The PDK used here is ASAP7 with modified .lib files: the timing, capacitance and power values were changed, while the .lef, .gds and wire RC files are unchanged. All results below are for the modified .lib, and differ from what the original PDK gives.

File: config.mk
export PLATFORM = asap7
export DESIGN_NAME = mem_sram_bridge
export DESIGN_NICKNAME = d
export VERILOG_FILES = /design/src/rtl/mem_sram_bridge_pkg.sv /design/src/rtl/mem_sram_wait_cnt.sv /design/src/rtl/mem_sram_bridge.sv
export SDC_FILE = /design/constraint.sdc
export NUM_CORES = 1
export LEC_CHECK = 0
export ABC_AREA = 0
export BUFFER_PORTS_ARGS = -buffer_cell BUFx4_ASAP7_75t_R
export CELL_PAD_IN_SITES_DETAIL_PLACEMENT = 0
export CELL_PAD_IN_SITES_GLOBAL_PLACEMENT = 1
export CORE_ASPECT_RATIO = 0.5
export CORE_MARGIN = 1.5
export CORE_UTILIZATION = 40
export CORNER = TC
export CTS_BUF_LIST = BUFx8_ASAP7_75t_R
export DETAILED_ROUTE_END_ITERATION = 16
export PLACE_DENSITY = 0.87
export SYNTH_ARGS = -nofsm -noshare
export SYNTH_HDL_FRONTEND = slang
export SYNTH_SLANG_ARGS = --single-unit
export TC_NLDM_LIB_FILES = /design/modified/asap7sc7p5t_AO_RVT_TT_nldm_211120.lib /design/modified/asap7sc7p5t_INVBUF_RVT_TT_nldm_220122.lib /design/modified/asap7sc7p5t_OA_RVT_TT_nldm_211120.lib /design/modified/asap7sc7p5t_SIMPLE_RVT_TT_nldm_211120.lib /design/modified/asap7sc7p5t_SEQ_RVT_TT_nldm_220123.lib
File: constraint.sdc
# times in ps, capacitances in fF
create_clock -name clk -period 448 [get_ports clk]
set_clock_uncertainty 20 [all_clocks]
set_input_delay 22.4 -clock clk [delete_from_list [all_inputs] [get_ports clk]]
set_output_delay 22.4 -clock clk [all_outputs]
set_load 0.5 [all_outputs]
File: src/rtl/mem_sram_bridge_pkg.sv
// Shared types and helpers for the cache-to-SRAM bridge.
// The window helper is used only when MEM_SRAM_BRIDGE_RANGE_CHECK_EN is defined.
package mem_sram_bridge_pkg;

    localparam int WAIT_CNT_W = 4;

    typedef enum logic [2:0] {
        IDLE,
        ACCESS,
        CAPTURE,
        WAIT,
        RESP
    } state_t;

    // The upper bound is computed in 33 bits so that a window ending at 4 GiB cannot wrap.
    function automatic logic addr_in_window(input logic [31:0] addr,
                                            input logic [31:0] base,
                                            input int unsigned aw);
        logic [32:0] lo;
        logic [32:0] hi;
        logic [32:0] a;
        lo = {1'b0, base};
        hi = lo + (33'd4 << aw);
        a  = {1'b0, addr};
        return (a >= lo) && (a < hi);
    endfunction

endpackage

File: src/rtl/mem_sram_wait_cnt.sv
// Wait-state down-counter: load a start value, decrement to zero, then hold at zero.
module mem_sram_wait_cnt
    import mem_sram_bridge_pkg::*;
(
    input  logic                  clk,
    input  logic                  reset,
    input  logic                  load,
    input  logic [WAIT_CNT_W-1:0] load_val,
    input  logic                  dec,
    output logic                  done
);

    logic [WAIT_CNT_W-1:0] count_q;

    always_ff @(posedge clk) begin
        if (reset) begin
            count_q <= '0;
        end else if (load) begin
            count_q <= load_val;
        end else if (dec && (count_q != '0)) begin
            count_q <= count_q - 1'b1;
        end
    end

    assign done = (count_q == '0);

endmodule

File: src/rtl/mem_sram_bridge.sv
// Cache memory-bus to single-port synchronous SRAM bridge, one outstanding transaction.
// Optional address window check: MEM_SRAM_BRIDGE_RANGE_CHECK_EN.
//
// state   | meaning
// IDLE    | waiting for a request; only state in which gnt can be high
// ACCESS  | SRAM enabled with the captured address, write enables and data
// CAPTURE | SRAM read data sampled into the response register
// WAIT    | programmable wait states before the response
// RESP    | one-cycle rvalid with rdata and error
module mem_sram_bridge
    import mem_sram_bridge_pkg::*;
#(
    parameter int unsigned ADDR_WIDTH  = 12,
    parameter logic [31:0] BASE_ADDR   = 32'h0010_0000,
    parameter int unsigned WAIT_STATES = 0
) (
    input  logic                  clk,
    input  logic                  reset,
    input  logic                  mem_req_i,
    input  logic [31:0]           mem_addr_i,
    input  logic                  mem_we_i,
    input  logic [3:0]            mem_be_i,
    input  logic [31:0]           mem_wdata_i,
    output logic                  mem_gnt_o,
    output logic                  mem_rvalid_o,
    output logic [31:0]           mem_rdata_o,
    output logic                  mem_error_o,
    output logic                  sram_en_o,
    output logic [3:0]            sram_we_o,
    output logic [ADDR_WIDTH-1:0] sram_addr_o,
    output logic [31:0]           sram_wdata_o,
    input  logic [31:0]           sram_rdata_i
);

    localparam logic [WAIT_CNT_W-1:0] WAIT_LOAD =
        (WAIT_STATES == 0) ? '0 : WAIT_CNT_W'(WAIT_STATES - 1);

    state_t                state_q;
    state_t                state_d;
    logic [ADDR_WIDTH-1:0] addr_q;
    logic                  we_q;
    logic [3:0]            be_q;
    logic [31:0]           wdata_q;
    logic [31:0]           rdata_q;
    logic [31:0]           rdata_out_q;
    logic [31:0]           rdata_next;
    logic                  err_q;
    logic                  accept;
    logic                  range_err;
    logic                  access;
    logic                  cnt_load;
    logic                  cnt_dec;
    logic                  cnt_done;
    logic                  unused_bits;

    assign mem_gnt_o = mem_req_i & (state_q == IDLE) & ~reset;
    assign accept    = mem_gnt_o;

`ifdef MEM_SRAM_BRIDGE_RANGE_CHECK_EN
    assign range_err   = ~addr_in_window(mem_addr_i, BASE_ADDR, ADDR_WIDTH);
    assign unused_bits = ^mem_addr_i[1:0];
`else
    assign range_err   = 1'b0;
    assign unused_bits = ^{mem_addr_i[31:ADDR_WIDTH+2], mem_addr_i[1:0], BASE_ADDR, err_q};
`endif

    always_comb begin
        state_d    = state_q;
        cnt_load   = 1'b0;
        cnt_dec    = 1'b0;
        rdata_next = rdata_out_q;
        case (state_q)
            IDLE: begin
                rdata_next = 32'b0;
                if (accept) state_d = range_err ? RESP : ACCESS;
            end
            ACCESS: state_d = CAPTURE;
            CAPTURE: begin
                rdata_next = we_q ? 32'b0 : sram_rdata_i;
                if (WAIT_STATES == 0) begin
                    state_d = RESP;
                end else begin
                    state_d  = WAIT;
                    cnt_load = 1'b1;
                end
            end
            WAIT: begin
                rdata_next = rdata_q;
                if (cnt_done) state_d = RESP;
                else          cnt_dec = 1'b1;
            end
            RESP:    state_d = IDLE;
            default: state_d = IDLE;
        endcase
    end

    always_ff @(posedge clk) begin
        if (reset) state_q <= IDLE;
        else       state_q <= state_d;
    end

    // rdata_o only changes on entry to RESP, so it holds its value between responses.
    always_ff @(posedge clk) begin
        if (reset) begin
            addr_q      <= '0;
            we_q        <= 1'b0;
            be_q        <= 4'b0;
            wdata_q     <= 32'b0;
            rdata_q     <= 32'b0;
            rdata_out_q <= 32'b0;
            err_q       <= 1'b0;
        end else begin
            if (accept) begin
                addr_q  <= mem_addr_i[ADDR_WIDTH+1:2];
                we_q    <= mem_we_i;
                be_q    <= mem_be_i;
                wdata_q <= mem_wdata_i;
                err_q   <= range_err;
            end
            if (state_q == CAPTURE) rdata_q <= we_q ? 32'b0 : sram_rdata_i;
            if ((state_d == RESP) && (state_q != RESP)) rdata_out_q <= rdata_next;
        end
    end

    mem_sram_wait_cnt u_wait_cnt (
        .clk      (clk),
        .reset    (reset),
        .load     (cnt_load),
        .load_val (WAIT_LOAD),
        .dec      (cnt_dec),
        .done     (cnt_done)
    );

    // Gated with reset so an aborted transaction cannot touch the SRAM in the reset cycle.
    assign access       = (state_q == ACCESS) & ~reset;
    assign sram_en_o    = access;
    assign sram_we_o    = (access && we_q) ? be_q : 4'b0;
    assign sram_addr_o  = access ? addr_q : '0;
    assign sram_wdata_o = access ? wdata_q : 32'b0;

    assign mem_rvalid_o = (state_q == RESP) & ~reset;
    assign mem_rdata_o  = rdata_out_q;
`ifdef MEM_SRAM_BRIDGE_RANGE_CHECK_EN
    assign mem_error_o  = mem_rvalid_o & err_q;
`else
    assign mem_error_o  = 1'b0;
`endif

endmodule

File: asap7_excerpts/config.mk
# From asap7/config.mk (excerpt)
# A value set with ?= is a default, which the design's own settings replace.
export DONT_USE_CELLS          = *x1p*_ASAP7* *xp*_ASAP7*
export DONT_USE_CELLS          += SDF* ICG*
export PLACE_DENSITY ?= 0.60
export MIN_ROUTING_LAYER       ?= M2
export MIN_CLK_ROUTING_LAYER   ?= M4
export MAX_ROUTING_LAYER       ?= M7
File: asap7_excerpts/tech.lef
# From asap7/lef/asap7_tech_1x_201209.lef (excerpt)
LAYER M1
  TYPE ROUTING ;
  DIRECTION VERTICAL ;
  PITCH 0.036 ;
  WIDTH 0.018 ;
END M1
LAYER M2
  TYPE ROUTING ;
  DIRECTION HORIZONTAL ;
  WIDTH 0.018 ;
  PITCH 0.045 0.036 ;
END M2
LAYER M3
  TYPE ROUTING ;
  DIRECTION VERTICAL ;
  PITCH 0.036 ;
  WIDTH 0.018 ;
END M3
LAYER M4
  TYPE ROUTING ;
  DIRECTION HORIZONTAL ;
  PITCH 0.048 ;
  WIDTH 0.024 ;
END M4
LAYER M5
  TYPE ROUTING ;
  DIRECTION VERTICAL ;
  PITCH 0.048 ;
  WIDTH 0.024 ;
END M5
LAYER M6
  TYPE ROUTING ;
  DIRECTION HORIZONTAL ;
  PITCH 0.064 ;
  WIDTH 0.032 ;
END M6
LAYER M7
  TYPE ROUTING ;
  DIRECTION VERTICAL ;
  PITCH 0.064 ;
  WIDTH 0.032 ;
  TYPE ROUTING ;
  DIRECTION VERTICAL ;
END M7
# From asap7/lef/asap7sc7p5t_28_R_1x_220121a.lef (excerpt)
SITE asap7sc7p5t
  CLASS CORE ;
  SIZE 0.054 BY 0.270 ;
END asap7sc7p5t
File: asap7_excerpts/setRC.tcl
# From asap7/setRC.tcl (excerpt)
# kohm/um and fF/um, for estimates until the routed wires are extracted.
set_layer_rc -layer M2 -resistance 4.62311E-02 -capacitance 1.84542E-01
set_layer_rc -layer M3 -resistance 3.63251E-02 -capacitance 1.53955E-01
set_layer_rc -layer M4 -resistance 2.03083E-02 -capacitance 1.89434E-01
set_layer_rc -layer M5 -resistance 1.93005E-02 -capacitance 1.71593E-01
set_layer_rc -layer M6 -resistance 1.18619E-02 -capacitance 1.76146E-01
set_layer_rc -layer M7 -resistance 1.25311E-02 -capacitance 1.47030E-01
set_wire_rc -signal -resistance 3.23151E-02 -capacitance 1.73323E-01
set_wire_rc -clock -resistance 5.13971E-02 -capacitance 1.44549E-01
File: asap7_excerpts/modified/cells.lib
/* Modified .lib (not the original ASAP7 values) */
/* An excerpt, not the whole library; the values are the modified ones that the flow read. It holds,
   for a selection of cell families, the type with the most instances after synthesis of the first
   run. Some cells of the worst setup path after synthesis of the first run are included. Some of
   that path's arcs have their delay table, with only the index points near the path's slews and
   loads. Where several tables fit an arc's edges, the slowest sets its delay; tables that set no
   delay on this path are left out. Further tables are examples, with their first few index points
   only. All files have the units and conditions of the first. Other cells, attributes and tables
   are omitted. */
/* /design/modified/asap7sc7p5t_AO_RVT_TT_nldm_211120.lib (modified) */
library (asap7sc7p5t_AO_RVT_TT_nldm_211120) {
  delay_model : table_lookup;
  capacitive_load_unit (1,ff);
  leakage_power_unit : "1pW";
  time_unit : "1ps";
  voltage_unit : "1V";
  input_threshold_pct_fall : 50;
  input_threshold_pct_rise : 50;
  nom_voltage : 0.7;
  output_threshold_pct_fall : 50;
  output_threshold_pct_rise : 50;
  slew_lower_threshold_pct_fall : 10;
  slew_lower_threshold_pct_rise : 10;
  slew_upper_threshold_pct_fall : 90;
  slew_upper_threshold_pct_rise : 90;
  lu_table_template (delay_template_7x7_x1) {
    variable_1 : input_net_transition;
    variable_2 : total_output_net_capacitance;
  }
  power_lut_template (power_template_7x7_x1) {
    variable_1 : input_transition_time;
    variable_2 : total_output_net_capacitance;
  }
  cell (AOI211x1_ASAP7_75t_R) {
    area : 0.17496;
    leakage_power () {
      value : 79.0846;
    }
    pin (Y) {
      direction : output;
      function : "(!A1 * !B * !C) + (!A2 * !B * !C)";
      timing () {
        related_pin : "A1";
        timing_sense : negative_unate;
        timing_type : combinational;
        cell_rise (delay_template_7x7_x1) {
          index_1 ("5, 10, 20");
          index_2 ("0.72, 1.44");
          values ( \
            "15.2779, 20.1036", \
            "16.7763, 21.6151", \
            "19.2687, 24.1661" \
          );
        }
      }
      internal_power () {
        related_pin : "C";
        when : "(!A1 * !A2 * !B)";
        rise_power (power_template_7x7_x1) {
          index_1 ("5, 10");
          index_2 ("0.72, 1.44");
          values ( \
            "0.271278, 0.274838", \
            "0.264643, 0.268079" \
          );
        }
      }
    }
    pin (A1) {
      direction : input;
      capacitance : 0.58316;
      rise_capacitance : 0.577486;
      fall_capacitance : 0.58316;
    }
    pin (A2) {
      direction : input;
      capacitance : 0.642591;
      rise_capacitance : 0.631385;
      fall_capacitance : 0.642591;
    }
    pin (B) {
      direction : input;
      capacitance : 0.625277;
      rise_capacitance : 0.615544;
      fall_capacitance : 0.625277;
    }
    pin (C) {
      direction : input;
      capacitance : 0.684575;
      rise_capacitance : 0.684575;
      fall_capacitance : 0.684092;
    }
  }
}
/* /design/modified/asap7sc7p5t_INVBUF_RVT_TT_nldm_220122.lib (modified) */
library (asap7sc7p5t_INVBUF_RVT_TT_nldm_211120) {
  lu_table_template (delay_template_7x7_x1) {
    variable_1 : input_net_transition;
    variable_2 : total_output_net_capacitance;
  }
  cell (BUFx3_ASAP7_75t_R) {
    area : 0.08748;
    leakage_power () {
      value : 345.835;
    }
    pin (Y) {
      direction : output;
      function : "A";
    }
    pin (A) {
      direction : input;
      capacitance : 0.654774;
      rise_capacitance : 0.654774;
      fall_capacitance : 0.654749;
    }
  }
  cell (BUFx6f_ASAP7_75t_R) {
    area : 0.1458;
    pin (Y) {
      direction : output;
      function : "A";
      timing () {
        related_pin : "A";
        timing_sense : positive_unate;
        timing_type : combinational;
        cell_fall (delay_template_7x7_x1) {
          index_1 ("20, 40, 80");
          index_2 ("5.76, 11.52");
          values ( \
            "30.7574, 35.6932", \
            "38.779, 43.8863", \
            "49.9284, 55.2489" \
          );
        }
      }
    }
    pin (A) {
      direction : input;
      capacitance : 1.25098;
      rise_capacitance : 1.24976;
      fall_capacitance : 1.25098;
    }
  }
  cell (INVx1_ASAP7_75t_R) {
    area : 0.04374;
    leakage_power () {
      value : 42.9734;
    }
    pin (Y) {
      direction : output;
      function : "!A";
    }
    pin (A) {
      direction : input;
      capacitance : 0.570334;
      rise_capacitance : 0.570334;
      fall_capacitance : 0.570075;
    }
  }
  cell (INVx3_ASAP7_75t_R) {
    area : 0.0729;
    pin (Y) {
      direction : output;
      function : "!A";
      timing () {
        related_pin : "A";
        timing_sense : negative_unate;
        timing_type : combinational;
        cell_fall (delay_template_7x7_x1) {
          index_1 ("40, 80");
          index_2 ("1.44, 2.88");
          values ( \
            "18.6417, 24.8328", \
            "24.0725, 32.7034" \
          );
        }
      }
    }
    pin (A) {
      direction : input;
      capacitance : 1.62551;
      rise_capacitance : 1.62448;
      fall_capacitance : 1.62551;
    }
  }
}
/* /design/modified/asap7sc7p5t_OA_RVT_TT_nldm_211120.lib (modified) */
library (asap7sc7p5t_OA_RVT_TT_nldm_211120) {
  lu_table_template (delay_template_7x7_x1) {
    variable_1 : input_net_transition;
    variable_2 : total_output_net_capacitance;
  }
  power_lut_template (power_template_7x7_x1) {
    variable_1 : input_transition_time;
    variable_2 : total_output_net_capacitance;
  }
  cell (OA211x2_ASAP7_75t_R) {
    area : 0.11664;
    leakage_power () {
      value : 202.811;
    }
    pin (Y) {
      direction : output;
      function : "(A1 * B * C) + (A2 * B * C)";
      timing () {
        related_pin : "B";
        timing_sense : positive_unate;
        timing_type : combinational;
        when : "(A1 * !A2 * C)";
        cell_rise (delay_template_7x7_x1) {
          index_1 ("5, 10, 20");
          index_2 ("1.44, 2.88, 5.76");
          values ( \
            "27.4194, 31.6487, 38.7056", \
            "28.7228, 32.9476, 40.0085", \
            "31.1624, 35.3852, 42.4391" \
          );
        }
      }
      internal_power () {
        related_pin : "C";
        when : "(!A1 * A2 * B)";
        rise_power (power_template_7x7_x1) {
          index_1 ("5, 10");
          index_2 ("1.44, 2.88");
          values ( \
            "0.20617, 0.212942", \
            "0.20401, 0.210935" \
          );
        }
      }
    }
    pin (A1) {
      direction : input;
      capacitance : 0.341664;
      rise_capacitance : 0.338186;
      fall_capacitance : 0.341664;
    }
    pin (A2) {
      direction : input;
      capacitance : 0.361836;
      rise_capacitance : 0.361656;
      fall_capacitance : 0.361836;
    }
    pin (B) {
      direction : input;
      capacitance : 0.275668;
      rise_capacitance : 0.275668;
      fall_capacitance : 0.271284;
    }
    pin (C) {
      direction : input;
      capacitance : 0.283118;
      rise_capacitance : 0.283118;
      fall_capacitance : 0.277099;
    }
  }
}
/* /design/modified/asap7sc7p5t_SIMPLE_RVT_TT_nldm_211120.lib (modified) */
library (asap7sc7p5t_SIMPLE_RVT_TT_nldm_211120) {
  lu_table_template (delay_template_7x7_x1) {
    variable_1 : input_net_transition;
    variable_2 : total_output_net_capacitance;
  }
  cell (AND2x2_ASAP7_75t_R) {
    area : 0.08748;
    leakage_power () {
      value : 224.679;
    }
    pin (Y) {
      direction : output;
      function : "(A * B)";
      timing () {
        related_pin : "A";
        timing_sense : positive_unate;
        timing_type : combinational;
        cell_rise (delay_template_7x7_x1) {
          index_1 ("5, 10");
          index_2 ("1.44, 2.88");
          values ( \
            "24.1346, 28.585", \
            "25.639, 30.076" \
          );
        }
      }
    }
    pin (A) {
      direction : input;
      capacitance : 0.338328;
      rise_capacitance : 0.338328;
      fall_capacitance : 0.329072;
    }
    pin (B) {
      direction : input;
      capacitance : 0.368425;
      rise_capacitance : 0.368217;
      fall_capacitance : 0.368425;
    }
  }
  cell (NAND2x1_ASAP7_75t_R) {
    area : 0.08748;
    leakage_power () {
      value : 81.1996;
    }
    pin (Y) {
      direction : output;
      function : "(!A) + (!B)";
      timing () {
        related_pin : "B";
        timing_sense : negative_unate;
        timing_type : combinational;
        cell_rise (delay_template_7x7_x1) {
          index_1 ("20, 40");
          index_2 ("0.72, 1.44, 2.88");
          values ( \
            "13.4415, 16.9477, 22.878", \
            "17.9537, 22.7374, 30.1851" \
          );
        }
      }
    }
    pin (A) {
      direction : input;
      capacitance : 0.673324;
      rise_capacitance : 0.673324;
      fall_capacitance : 0.6487;
    }
    pin (B) {
      direction : input;
      capacitance : 0.673425;
      rise_capacitance : 0.672413;
      fall_capacitance : 0.673425;
    }
  }
  cell (NOR2x1_ASAP7_75t_R) {
    area : 0.08748;
    leakage_power () {
      value : 73.8565;
    }
    pin (Y) {
      direction : output;
      function : "(!A * !B)";
      timing () {
        related_pin : "A";
        timing_sense : negative_unate;
        timing_type : combinational;
        cell_rise (delay_template_7x7_x1) {
          index_1 ("5, 10");
          index_2 ("0.72, 1.44");
          values ( \
            "14.8139, 19.2921", \
            "17.2138, 21.7274" \
          );
        }
      }
    }
    pin (A) {
      direction : input;
      capacitance : 1.02139;
      rise_capacitance : 0.983018;
      fall_capacitance : 1.02139;
    }
    pin (B) {
      direction : input;
      capacitance : 1.03752;
      rise_capacitance : 1.03752;
      fall_capacitance : 1.035;
    }
  }
  cell (OR4x1_ASAP7_75t_R) {
    area : 0.10206;
    leakage_power () {
      value : 113.698;
    }
    pin (Y) {
      direction : output;
      function : "(A) + (B) + (C) + (D)";
      timing () {
        related_pin : "A";
        timing_sense : positive_unate;
        timing_type : combinational;
        cell_fall (delay_template_7x7_x1) {
          index_1 ("10, 20, 40");
          index_2 ("0.72, 1.44, 2.88");
          values ( \
            "51.4202, 57.8503, 68.295", \
            "55.1019, 61.5462, 71.9496", \
            "64.1594, 70.5581, 80.88" \
          );
        }
      }
    }
    pin (A) {
      direction : input;
      capacitance : 0.608098;
      rise_capacitance : 0.608098;
      fall_capacitance : 0.604348;
    }
    pin (B) {
      direction : input;
      capacitance : 0.562892;
      rise_capacitance : 0.551895;
      fall_capacitance : 0.562892;
    }
    pin (C) {
      direction : input;
      capacitance : 0.558733;
      rise_capacitance : 0.54777;
      fall_capacitance : 0.558733;
    }
    pin (D) {
      direction : input;
      capacitance : 0.578577;
      rise_capacitance : 0.565888;
      fall_capacitance : 0.578577;
    }
  }
  cell (TIELOx1_ASAP7_75t_R) {
    area : 0.04374;
    leakage_power () {
      value : 1.34103;
    }
    pin (L) {
      direction : output;
      function : "0";
    }
  }
}
/* /design/modified/asap7sc7p5t_SEQ_RVT_TT_nldm_220123.lib (modified) */
library (asap7sc7p5t_SEQ_RVT_TT_nldm_220123) {
  lu_table_template (delay_template_7x7) {
    variable_1 : input_net_transition;
    variable_2 : total_output_net_capacitance;
  }
  power_lut_template (passive_power_template_7x1) {
    variable_1 : input_transition_time;
  }
  cell (DFFHQNx1_ASAP7_75t_R) {
    area : 0.2916;
    leakage_power () {
      value : 351.498;
    }
    pin (QN) {
      direction : output;
      function : "IQN";
      timing () {
        related_pin : "CLK";
        timing_sense : non_unate;
        timing_type : rising_edge;
        cell_rise (delay_template_7x7) {
          index_1 ("5, 10, 20");
          index_2 ("2.88, 5.76");
          values ( \
            "84.1698, 102.934", \
            "86.6132, 105.374", \
            "91.2081, 109.971" \
          );
        }
      }
    }
    pin (CLK) {
      direction : input;
      capacitance : 0.356052;
      rise_capacitance : 0.35585;
      fall_capacitance : 0.356052;
      internal_power () {
        when : "(!D * !QN)";
        fall_power (passive_power_template_7x1) {
          index_1 ("5, 10");
          values ( \
            "0.608267, 0.604629" \
          );
        }
      }
    }
    pin (D) {
      direction : input;
      capacitance : 0.419117;
      rise_capacitance : 0.419117;
      fall_capacitance : 0.41678;
    }
    ff (IQN,IQNN) {
      clocked_on : "CLK";
      next_state : "!D";
    }
  }
}
Results with the modified .lib:
* Cells and area after synthesis of the first run, for the excerpt's cell types
** Instances and area
- DFFHQNx1 :: number 120, area 34.992 um^2
- INVx1 :: number 72, area 3.149 um^2
- BUFx3 :: number 52, area 4.549 um^2
- NAND2x1 :: number 52, area 4.549 um^2
- NOR2x1 :: number 51, area 4.461 um^2
- OA211x2 :: number 50, area 5.832 um^2
- AOI211x1 :: number 32, area 5.599 um^2
- AND2x2 :: number 32, area 2.799 um^2
- BUFx6f :: number 5, area 0.729 um^2
- OR4x1 :: number 3, area 0.306 um^2
- INVx3 :: number 1, area 0.073 um^2
- TIELOx1 :: number 1, area 0.044 um^2
- types not in the excerpt (16) :: number 133, area 16.140 um^2
- all cells :: number 604, area 83.223 um^2

* Slew, load and delay along the worst setup path after synthesis of the first run
OpenSTA, ideal clock, no wires.
** Start of the path
- Path type :: flip-flop to flip-flop
- Clock arrival at the launching flip-flop :: 0.0 ps
** Arcs
- DFFHQNx1 :: arc CLK -> QN, transitions rise -> rise, slew at the input 0.0 ps, load capacitance 4.11 fF, cell delay 89.7 ps
- INVx3 :: arc A -> Y, transitions rise -> fall, slew at the input 66.6 ps, load capacitance 2.51 fF, cell delay 28.1 ps
- OR4x1 :: arc A -> Y, transitions fall -> fall, slew at the input 32.4 ps, load capacitance 1.25 fF, cell delay 65.5 ps
- BUFx6f :: arc A -> Y, transitions fall -> fall, slew at the input 28.4 ps, load capacitance 7.24 fF, cell delay 35.4 ps
- BUFx3 :: arc A -> Y, transitions fall -> fall, slew at the input 17.6 ps, load capacitance 6.73 fF, cell delay 36.9 ps
- NAND2x1 :: arc B -> Y, transitions fall -> rise, slew at the input 25.7 ps, load capacitance 0.28 fF, cell delay 12.3 ps
- OA211x2 :: arc B -> Y, transitions rise -> rise, slew at the input 17.2 ps, load capacitance 0.56 fF, cell delay 27.9 ps
- BUFx2 :: arc A -> Y, transitions rise -> rise, slew at the input 10.9 ps, load capacitance 0.42 fF, cell delay 22.1 ps
** At the end point
- Data arrival time :: 318.0 ps
- Data required time :: 403.5 ps
- Slack :: 85.5 ps

Results with the modified .lib:
==> reports/results.md, run 1 <==
| Result | This run | Unit |
| --- | --- | --- |
| Actual slew at the worst max-slew pin | 198 | ps |
| Delay of the slowest cell on the worst path | 89 | ps |
| Global-route wire length before repair | 3090 | um |
| Placeable core area | 203 | um2 |
| Maximum number of pins on one net before global-route repair | 65 | - |
| Final Routed Wirelength | 2020 | um |
| Post-synthesis async set-or-reset flop share | 0 | % |
| Number of endpoints failing setup at the final stage | 40 | - |
| Antenna-violating nets left | 0 | - |
| Worst supply voltage drop on vdd | 0.00225 | V |
| Area of all placed cells without fillers | 119 | um2 |
| Number of DRC violations after detailed-routing iteration 0 | 145 | - |
| Post-route clock period utilization | 104 | % |
| Initial core utilization | 40.9 | % |
| Number of filler instances in the final layout | 902 | - |
| Nature of the critical path endpoint | output pin | - |
| Most frequent cells in the layout | 165 x BUFx2_ASAP7_75t_R, 132 x BUFx4_ASAP7_75t_R, 120 x DFFHQNx1_ASAP7_75t_R | - |
| Drt via density | 6.73 | - |
| Number of global-route vias before repair | 6320 | - |
| DPL Wire Length | 1210 | um |
| Power per standard cell area | 6530 | nW/um2 |
| # DRC | 0 | - |
| Mapped Nets | 708 | - |
| Nets | 993 | - |
| Run status | complete, but fails checks | - |
| Number of failing hold endpoints at the final stage | 0 | - |
| Synth Flop Type | DFFHQNx1_ASAP7_75t_R | - |
| Standard-cell row count | 37 | - |
| DIE AREA | 309 | um2 |
| Worst hold slack across all endpoints | 4.23 | ps |
| Number of port buffers | 166 | - |
| Final setup slack of the worst path | -17.7 | ps |
| Number of instances in the synthesized netlist | 604 | - |
| Die height | 13.2 | um |
| Cell chain of the critical path | INVx2 -> OR4x2 -> BUFx6f -> BUFx12f -> BUFx12f -> NOR2x1 -> BUFx4f | - |
| Max-slew headroom at the worst pin | 38.1 | % |
| Post-DP Area | 95.6 | um2 |
| Unique masters post-synth | 28 | - |
| Clk Latency, worst-skew pair | 85 | ps |
| Buffering stage count on the worst path with inverters included | 5 | - |
| Iteration count of the initial detailed-routing pass | 4 | - |
| CP Max Fanout | 5 | - |
| Count of yosys warnings during synthesis | 1 | - |
| Crit path max-delay family | buffers and inverters | - |
| Sequential cell area fraction in the yosys report | 42.0 | % |
| Worst endpoint required time | 406 | ps |
| Count of placed standard cells in the final layout, fillers left out | 975 | - |
| Total global routing overflow | 0 | - |
| Highest attainable clock frequency | 2.15 | GHz |
| Slowest-stage cell, CP | OR4x2_ASAP7_75t_R | - |
| CTS Root Buffer Type | BUFx8_ASAP7_75t_R | - |
| Critical path start-end classification | reg2out | - |
| Clock tree from TritonCTS | done | - |
| Max-cap violations | 0 | - |
| Last weighted congestion value of the routability-driven placer | 0.520 | - |
| Total Routing Usage GR | 7.65 | % |
| Clock tree buffer depth | 2 | - |
| Startpoint types | flip-flop | - |
| Final critical path time including I/O delays and setup | 466 | ps |
| Most frequent standard cell in the layout excluding fill and tap cells | BUFx2_ASAP7_75t_R | - |
| Clock transition at path regs | 18 | ps |
| Syn Area/Cell | 0.138 | um2 |
| Count of pins on the block boundary | 188 | - |
| Number of diodes added for antenna fixing | 0 | - |
| Worst Setup Slack post-DPL | 49.4 | ps |
| Total count of max-transition violations in the final report | 0 | - |
| Fraction of layout instances using a drive strength above 1 | 62.4 | % |
| Violations in the final reports | negative setup slack | - |
| Cts bufs inserted | 17 | - |
| Summed instance area of the synthesized netlist | 83.2 | um2 |
| Cell count after placement | 760 | - |
| Total leakage power | 0.185 | uW |
| R2R Setup Slk | 19 | ps |
| Count of state elements after synthesis | 120 | - |
| Post-synthesis to final-layout area growth | 42.4 | % |
| Signal arrival time at the worst endpoint | 423 | ps |
| Via count | 6559 | - |
| Most repeated library cell on the critical path | BUFx12f_ASAP7_75t_R | - |
| Min-delay worst type | in2reg | - |
| Unrepaired setup endpoints after global routing | yes | - |
| Maximum level of the CTS H-tree | 4 | - |
| Clock sink count | 120 | - |
| X dimension of the die | 23.4 | um |
| Wirelength per Cell | 2.07 | um |
power by group:
group          internal (uW)  total, uW  switching, uW
clock network            130        237            107
registers                369        386           16.6
logic                   96.5        151           54.6
total                    596        774            178
cell families after synthesis:
family	Yosys count	synth area share, %
flops	120	42.0
simple gates	152	16.5
other cells	1	0.0526
buf+inv	181	14.9
compound gates	150	26.6
synthesized netlist by cell type (2+ instances only):
cell type,instances,area share (%)
DFFHQNx1_ASAP7_75t_R,120,42
INVx1_ASAP7_75t_R,72,3.8
BUFx3_ASAP7_75t_R,52,5.5
NAND2x1_ASAP7_75t_R,52,5.5
NOR2x1_ASAP7_75t_R,51,5.4
OA211x2_ASAP7_75t_R,50,7.0
BUFx2_ASAP7_75t_R,47,4.1
AND2x2_ASAP7_75t_R,32,3.4
AOI211x1_ASAP7_75t_R,32,6.7
OA222x2_ASAP7_75t_R,32,6.7
OAI22x1_ASAP7_75t_R,32,5.6
BUFx6f_ASAP7_75t_R,5,0.88
AND4x1_ASAP7_75t_R,3,0.37
INVx2_ASAP7_75t_R,3,0.21
OR2x2_ASAP7_75t_R,3,0.32
OR3x1_ASAP7_75t_R,3,0.32
OR4x1_ASAP7_75t_R,3,0.37
OA21x2_ASAP7_75t_R,2,0.25
worst reg2reg max path: cells and delay by family (launching register included):
| family | cells | stage delay, ps |
|---|---|---|
| buffers and inverters | 5 | 194 |
| AOI/OAI and AO/OA | 1 | 29 |
| and+or+nand+nor | 2 | 82 |
| DFF | 1 | 86 |
path summary, 6_finish.rpt:
path,endpoint,from,cells after the start
hold / removal,rdata_q[2],sram_rdata_i[2],5
setup / recovery,sram_wdata_o[29],state_q[2],7
setup reg to reg,addr_q[4],state_q[1],8
hold reg to reg,mem_rdata_o[6],mem_rdata_o[6],1
repair_timing:
| item | in CTS | in global routing |
|---|---|---|
| gates resized for setup | 59 | 78 |
| setup buffers | 7 | 6 |
| cloned | 2 | 7 |
| pin swaps | 3 | 2 |
| endpoints found under the hold margin | 115 | 6 |
| hold buffers | 158 | 6 |
| setup endpoints to repair | 48 | 83 |
metal layers:
metal / vias up / wire [um] / GRT usage, %
M3: 332 / 1020 / 15.3
M5: 4 / 141 / 4.05
M1: 2590 / - / -
M6: 2 / 0 / 0
M7: - / 0 / 0
M4: 155 / 123 / 2.54
M2: 3476 / 733 / 15.5
final cells by class:
type	instances	area, um2	share of cell area (%)
inverters	76	3.46	2.91
multi-input cells	302	38.1	32.1
clock buffers	17	2.97	2.51
well taps	74	2.16	1.82
repair buffers	371	36.0	30.4
tie cells	1	0.0437	0.0369
flip-flops and latches	120	35.0	29.5
clock inverters	14	0.816	0.689
stage by stage:
step | power (uW) | TNS [ps] | util (%)
floorplan | 480 | 0 | -
global placement | 507 | 0 | 47.0
detailed placement | 508 | 0 | 47.0
CTS | 766 | -428 | 56.0
global route | 797 | -997 | 58.3
finish | 774 | -369 | 58.3
state kept, by name, summed over array words and instances (netlist names):
| signal | cells |
|---|---|
| be_q | 4 |
| wdata_q | 32 |
| u_wait_cnt.count_q | 4 |
| we_q | 1 |
| addr_q | 12 |
| rdata_q | 32 |
| state_q | 3 |
| mem_rdata_o | 32 |
No activity file was read; power rests on OpenSTA's default activity.
==> run 2: changes to the inputs <==
- CORE_UTILIZATION: 40 -> 38
- PLACE_DENSITY: 0.87 -> 0.86
- clock period: 448 -> 374 ps (I/O delays scaled with it)
Results with the modified .lib:
==> reports/results.md, run 2 (synthesized netlist as in run 1, its figures left out) <==
| Result | This run | Unit | Change |
| --- | --- | --- | --- |
| Wire length on M4 | 172 | um | was 123 um |
| Placeable core area | 214 | um2 | was 203 um2 |
| Clk Latency, worst-skew pair | 84 | ps | was 85 ps |
| DPL Wire Length | 1250 | um | was 1210 um |
| Standard-cell row count | 38 | - | was 37 |
| # DRC | 0 | - | unchanged |
| Comb power frac | 20.6 | % | was 19.5% |
| Power per standard cell area | 7880 | nW/um2 | was 6530 nW/um2 |
| Via count | 6892 | - | was 6559 |
| Initial core utilization | 38.8 | % | was 40.9% |
| Highest attainable clock frequency | 2.25 | GHz |  |
| Total global routing overflow | 0 | - | unchanged |
| X dimension of the die | 23.9 | um | was 23.4 um |
| Post-route clock period utilization | 119 | % |  |
| Clock tree from TritonCTS | done | - | unchanged |
| CP Max Fanout | 19 | - | was 5 |
| Flop pwr share | 47.8 | % | was 49.8% |
| Total Routing Usage GR | 7.37 | % | was 7.65% |
| Startpoint types | flip-flop | - | unchanged |
| Number of filler instances in the final layout | 951 | - | was 902 |
| Die height | 13.5 | um | was 13.2 um |
| Most frequent cells in the layout | 211 x BUFx2_ASAP7_75t_R, 154 x BUFx4_ASAP7_75t_R, 120 x DFFHQNx1_ASAP7_75t_R | - | was 165 x BUFx2_ASAP7_75t_R, 132 x BUFx4_ASAP7_75t_R, 120 x DFFHQNx1_ASAP7_75t_R |
| Switching power | 231 | uW | was 178 uW |
| Nets | 1046 | - | was 993 |
| M2 Routed Length | 753 | um | was 733 um |
| Last weighted congestion value of the routability-driven placer | 0.522 | - | was 0.520 |
| Final Routed Wirelength | 2200 | um | was 2020 um |
| Number of global-route vias before repair | 6381 | - | was 6320 |
| Final critical path time including I/O delays and setup | 445 | ps |  |
| Total count of max-transition violations in the final report | 0 | - | unchanged |
| CTS Root Buffer Type | BUFx8_ASAP7_75t_R | - | unchanged |
| Detailed-routed wire length on M3 | 1120 | um | was 1020 um |
| Clock tree buffer depth | 2 | - | unchanged |
| Worst Setup Slack post-DPL | 11.4 | ps | was 49.4 ps |
| Clock sink count | 120 | - | unchanged |
| Share of total power consumed by net switching | 24.0 | % | was 23.0% |
| Violations in the final reports | negative setup slack | - | unchanged |
| Antenna-violating nets left | 0 | - | unchanged |
| Cell depth of the worst hold path | 4 | - | was 5 |
| Nature of the critical path endpoint | output pin | - | unchanged |
| Drt via density | 6.68 | - | was 6.73 |
| Post-synthesis to final-layout area growth | 46.2 | % | was 42.4% |
| R2R Setup Slk | -23 | ps | was 19 ps |
| Cell internal pwr | 728 | uW | was 596 uW |
| End point of the worst hold path | mem_rdata_o[28] | - | was rdata_q[2] |
| Worst reg2reg path endpoint | wdata_q[15] | - | was addr_q[4] |
| Total leakage power | 0.189 | uW | was 0.185 uW |
| Maximum number of pins on one net before global-route repair | 59 | - | was 65 |
| Worst endpoint required time | 335 | ps | was 406 ps |
| Reg2Reg Launch Point | state_q[1] | - | unchanged |
| DIE AREA | 322 | um2 | was 309 um2 |
| Wirelength per Cell | 2.13 | um | was 2.07 um |
| Clock share of power | 31.6 | % | was 30.6% |
| Cts bufs inserted | 17 | - | unchanged |
| Number of port buffers | 166 | - | unchanged |
| Number of DRC violations after detailed-routing iteration 0 | 99 | - | was 145 |
| Number of endpoints failing setup at the final stage | 97 | - | was 40 |
| Unrepaired setup endpoints after global routing | yes | - | unchanged |
| Actual slew at the worst max-slew pin | 119 | ps | was 198 ps |
| Count of pins on the block boundary | 188 | - | unchanged |
| Final core utilization | 56.7 | % | was 58.3% |
| Critical path start-end classification | reg2out | - | unchanged |
| Iteration count of the initial detailed-routing pass | 4 | - | unchanged |
| Global-route wire length before repair | 3070 | um | was 3090 um |
| Min-delay worst type | in2reg | - | unchanged |
| Start point of the worst hold path | reset | - | was sram_rdata_i[2] |
| Clock transition at path regs | 19 | ps | was 18 ps |
| Run status | complete, but fails checks | - | unchanged |
| Signal arrival time at the worst endpoint | 406 | ps | was 423 ps |
| Maximum level of the CTS H-tree | 4 | - | unchanged |
| Fraction of layout instances using a drive strength above 1 | 63.5 | % | was 62.4% |
| Setup TNS | -3752 | ps | was -369 ps |
| Number of diodes added for antenna fixing | 0 | - | unchanged |
| Final setup slack of the worst path | -70.7 | ps | was -17.7 ps |
| Most frequent standard cell in the layout excluding fill and tap cells | BUFx2_ASAP7_75t_R | - | unchanged |
| Number of failing hold endpoints at the final stage | 0 | - | unchanged |
| Max-cap violations | 0 | - | unchanged |
| Worst supply voltage drop on vdd | 0.00326 | V | was 0.00225 V |
| Max-slew headroom at the worst pin | 62.7 | % | was 38.1% |
| Depth of the most critical reg-to-reg path | 8 | - | unchanged |
-- run 2: cell types whose count changed in the layout (fill, tap and decap cells not counted), moves of 13 or more --
cell	delta
BUFx2_ASAP7_75t_R	+46
BUFx4_ASAP7_75t_R	+22
BUFx6f_ASAP7_75t_R	-13
NAND2x1_ASAP7_75t_R	-13
NAND2x2_ASAP7_75t_R	+13
NOR2x1_ASAP7_75t_R	+29
NOR2x2_ASAP7_75t_R	-29
-- run 2: worst max-delay path by stage --
stage | endpoint | start | slack (ps) | cells after the start
after detailed placement | mem_rdata_o[17] | state_q[1] | 11 | 5
after floorplan | wdata_q[16] | state_q[1] | 12 | 7
after CTS | sram_we_o[3] | state_q[1] | -71 | 6
after global placement | mem_rdata_o[16] | state_q[1] | 13 | 5
after global routing | sram_wdata_o[14] | state_q[2] | -90 | 6
final | sram_addr_o[4] | state_q[1] | -71 | 6
-- run 2: per-layer routing --
metal	track usage (%)	part of all wire, %	vias to the layer above
M7	0	0	-
M6	0	0	0
M5	3.51	6.9	0
M4	2.36	7.8	152
M3	15.0	51	394
M2	15.1	34	3649
M1	-	-	2697
-- run 2: layout make-up --
| class | count | area (um2) | area share [%] |
|---|---|---|---|
| multi-input cells | 302 | 37.2 | 30.6 |
| repair buffers | 424 | 39.7 | 32.6 |
| tie cells | 1 | 0.0437 | 0.0360 |
| well taps | 76 | 2.22 | 1.82 |
| clock buffers | 17 | 2.97 | 2.45 |
| flip-flops and latches | 120 | 35.0 | 28.8 |
| inverters | 76 | 3.41 | 2.80 |
| clock inverters | 15 | 1.14 | 0.935 |
-- run 2: power by group through the flow --
stage          clock [uW]  sequential, uW  combinational [uW]
2_1_floorplan           0             471                 105
5_1_grt               321             460                 206
6_report              303             459                 197
3_5_place_dp            0             472                 138
4_1_cts               308             457                 169
3_3_place_gp            0             472                 137
-- run 2: worst max-delay path: stages, from the launching register on --
cell,delay (ps)
DFFHQNx1_ASAP7_75t_R,87
INVx3_ASAP7_75t_R,21
OR4x1_ASAP7_75t_R,70
BUFx6f_ASAP7_75t_R,38
BUFx12f_ASAP7_75t_R,36
NOR2x1_ASAP7_75t_R,26
BUFx4_ASAP7_75t_R,39
-- run 2: stage by stage --
step	cell area (um2)	total power [uW]	std cells	hold slack, ps
after global routing	122	987	1031	2.64
after global placement	96.4	609	767	45.8
after floorplan	83.2	575	604	23.5
after CTS	113	934	966	-4.03
final	122	959	1031	4.84
after detailed placement	96.4	610	767	46.0
-- run 2: repair_timing --
action / in CTS / in global routing
gates cloned: 0 / 12
hold buffers: 162 / 48
pin swaps: 2 / 13
gates resized for setup: 11 / 75
setup endpoints to repair: 50 / 131
hold endpoints to repair: 115 / 48
setup buffers: 5 / 6
==> run 3: changes to the inputs <==
- SKIP_LAST_GASP: unset -> 1
Results with the modified .lib:
==> reports/results.md, run 3 (synthesized netlist as in run 1, its figures left out) <==
| Result | This run | Unit | Change |
| --- | --- | --- | --- |
| Max-cap violations | 0 | - | unchanged |
| Highest attainable clock frequency | 2.21 | GHz | was 2.25 GHz |
| Worst supply voltage drop on vdd | 0.00330 | V | was 0.00326 V |
| Worst Setup Slack post-DPL | 11.4 | ps | unchanged |
| Actual slew at the worst max-slew pin | 119 | ps | about the same |
| CP Max Fanout | 15 | - | was 19 |
| Maximum level of the CTS H-tree | 4 | - | unchanged |
| Total leakage power | 0.187 | uW | was 0.189 uW |
| Critical path start-end classification | reg2out | - | unchanged |
| # DRC | 0 | - | unchanged |
| Total global routing overflow | 0 | - | unchanged |
| Startpoint types | flip-flop | - | unchanged |
| Die height | 13.5 | um | unchanged |
| Cts bufs inserted | 17 | - | unchanged |
| Unrepaired setup endpoints after global routing | yes | - | unchanged |
| Final Routed Wirelength | 2200 | um | about the same |
| Max-slew headroom at the worst pin | 62.7 | % | about the same |
| Most used routing layer in global routing | M2 | - | unchanged |
| Comb power frac | 20.5 | % | was 20.6% |
| Count of placed standard cells in the final layout, fillers left out | 1034 | - | was 1031 |
| Most frequent standard cell in the layout excluding fill and tap cells | BUFx2_ASAP7_75t_R | - | unchanged |
| M3 demand-to-capacity share in global routing | 15.0 | % | about the same |
| Clk Latency, worst-skew pair | 84 | ps | about the same |
| Total chip power | 958 | uW | was 959 uW |
| DPL Wire Length | 1250 | um | unchanged |
| Area used by multi-input combinational logic | 37.0 | um2 | was 37.2 um2 |
| Number of port buffers | 166 | - | unchanged |
| Maximum number of pins on one net before global-route repair | 59 | - | unchanged |
| Iteration count of the initial detailed-routing pass | 4 | - | unchanged |
| M4 demand-to-capacity share in global routing | 2.36 | % | unchanged |
| Cell count after placement | 767 | - | unchanged |
| Cell internal pwr | 728 | uW | about the same |
| Clock tree from TritonCTS | done | - | unchanged |
| Clock transition at path regs | 19 | ps | about the same |
| Switching power | 230 | uW | was 231 uW |
| DIE AREA | 322 | um2 | unchanged |
| Wirelength per Cell | 2.13 | um | about the same |
| M2 track utilization from global routing | 15.1 | % | about the same |
| Clock share of power | 31.7 | % | was 31.6% |
| Standard-cell row count | 38 | - | unchanged |
| Number of diodes added for antenna fixing | 0 | - | unchanged |
| Total Routing Usage GR | 7.36 | % | was 7.37% |
| Post-synthesis to final-layout area growth | 45.8 | % | was 46.2% |
| Power per standard cell area | 7900 | nW/um2 | was 7880 nW/um2 |
| Sequential cell area | 35.0 | um2 | unchanged |
| Number of failing hold endpoints at the final stage | 0 | - | unchanged |
| Drt via density | 6.71 | - | was 6.68 |
| Number of DRC violations after detailed-routing iteration 0 | 106 | - | was 99 |
| Nature of the critical path endpoint | output pin | - | unchanged |
| Run status | complete, but fails checks | - | unchanged |
| Share of total power consumed by net switching | 24.0 | % | about the same |
| Most frequent cells in the layout | 211 x BUFx2_ASAP7_75t_R, 165 x BUFx4_ASAP7_75t_R, 120 x DFFHQNx1_ASAP7_75t_R | - | was 211 x BUFx2_ASAP7_75t_R, 154 x BUFx4_ASAP7_75t_R, 120 x DFFHQNx1_ASAP7_75t_R |
| Global-route wire length before repair | 3060 | um | was 3070 um |
| Number of global-route vias before repair | 6381 | - | unchanged |
| Via count | 6942 | - | was 6892 |
| Number of endpoints failing setup at the final stage | 110 | - | was 97 |
| Final critical path time including I/O delays and setup | 453 | ps | was 445 ps |
| Placeable core area | 214 | um2 | unchanged |
| Fraction of layout instances using a drive strength above 1 | 63.2 | % | was 63.5% |
| Nets | 1049 | - | was 1046 |
| Total count of max-transition violations in the final report | 0 | - | unchanged |
| CTS Root Buffer Type | BUFx8_ASAP7_75t_R | - | unchanged |
| Post-route clock period utilization | 121 | % | was 119% |
| Flop pwr share | 47.8 | % | about the same |
| Last weighted congestion value of the routability-driven placer | 0.522 | - | unchanged |
| Signal arrival time at the worst endpoint | 414 | ps | was 406 ps |
| Number of filler instances in the final layout | 956 | - | was 951 |
| Min-delay worst type | in2reg | - | unchanged |
| Antenna-violating nets left | 0 | - | unchanged |
| Clock tree buffer depth | 2 | - | unchanged |
| Initial core utilization | 38.8 | % | unchanged |
| Worst endpoint required time | 335 | ps | about the same |
| Violations in the final reports | negative setup slack | - | unchanged |
| Clock sink count | 120 | - | unchanged |
| Final setup slack of the worst path | -79.0 | ps | was -70.7 ps |
| Count of pins on the block boundary | 188 | - | unchanged |
| X dimension of the die | 23.9 | um | unchanged |
## run 3: path summary, 6_finish.rpt
kind	start	end	slack, ps	depth (start not counted)
setup / recovery	state_q[1]	sram_wdata_o[31]	-79	6
setup reg to reg	state_q[1]	wdata_q[15]	-32	8
hold / removal	reset	mem_rdata_o[28]	5	4
hold reg to reg	mem_rdata_o[4]	mem_rdata_o[4]	56	1
## run 3: power by group through the flow
| stage | Sequential [uW] | Combinational [uW] | Clock, uW |
|---|---|---|---|
| global placement | 472 | 137 | 0 |
| floorplan | 471 | 105 | 0 |
| global route | 459 | 206 | 320 |
| finish | 459 | 196 | 303 |
| detailed placement | 472 | 138 | 0 |
| CTS | 457 | 169 | 308 |
## run 3: per-stage QoR
step / hold slack, ps / util (%) / TNS, ps / area, um2
6_report: 5.41 / 56.6 / -4236 / 121
3_3_place_gp: 45.8 / 45.0 / 0 / 96.4
4_1_cts: -4.03 / 52.7 / -3425 / 113
3_5_place_dp: 46.0 / 45.0 / 0 / 96.4
2_1_floorplan: 23.5 / - / 0 / 83.2
5_1_grt: 2.41 / 56.6 / -5757 / 121
## run 3: timing repair
action,CTS,global route
pin swaps,2,20
hold buffers,162,48
endpoints found under the hold margin,115,48
setup endpoints to repair,50,131
setup buffers,5,6
resized for setup,8,62
gates cloned,0,15
## run 3: area by class of cell
| class | instances | area share, % |
|---|---|---|
| timing repair buffer | 427 | 32.6 |
| multi-input combinational | 302 | 30.5 |
| sequential | 120 | 28.8 |
| inverter | 76 | 2.81 |
| clock buffer | 17 | 2.45 |
| tap | 76 | 1.83 |
| clock inverter | 15 | 0.937 |
| tie | 1 | 0.0361 |
## run 3: per-layer routing
layer	share of wire [%]	wire (um)	vias to the layer above
M7	0	0	-
M6	0	0	0
M5	7.0	155	0
M4	7.4	164	150
M3	51	1120	407
M2	35	761	3682
M1	-	-	2703
## run 3: critical path, cell delays in order (launching register included)
cell and delay, ps:
DFFHQNx1_ASAP7_75t_R 87, INVx3_ASAP7_75t_R 21, OR4x1_ASAP7_75t_R 70, BUFx6f_ASAP7_75t_R 37, BUFx12f_ASAP7_75t_R 34, NOR2x1_ASAP7_75t_R 28
BUFx4_ASAP7_75t_R 40
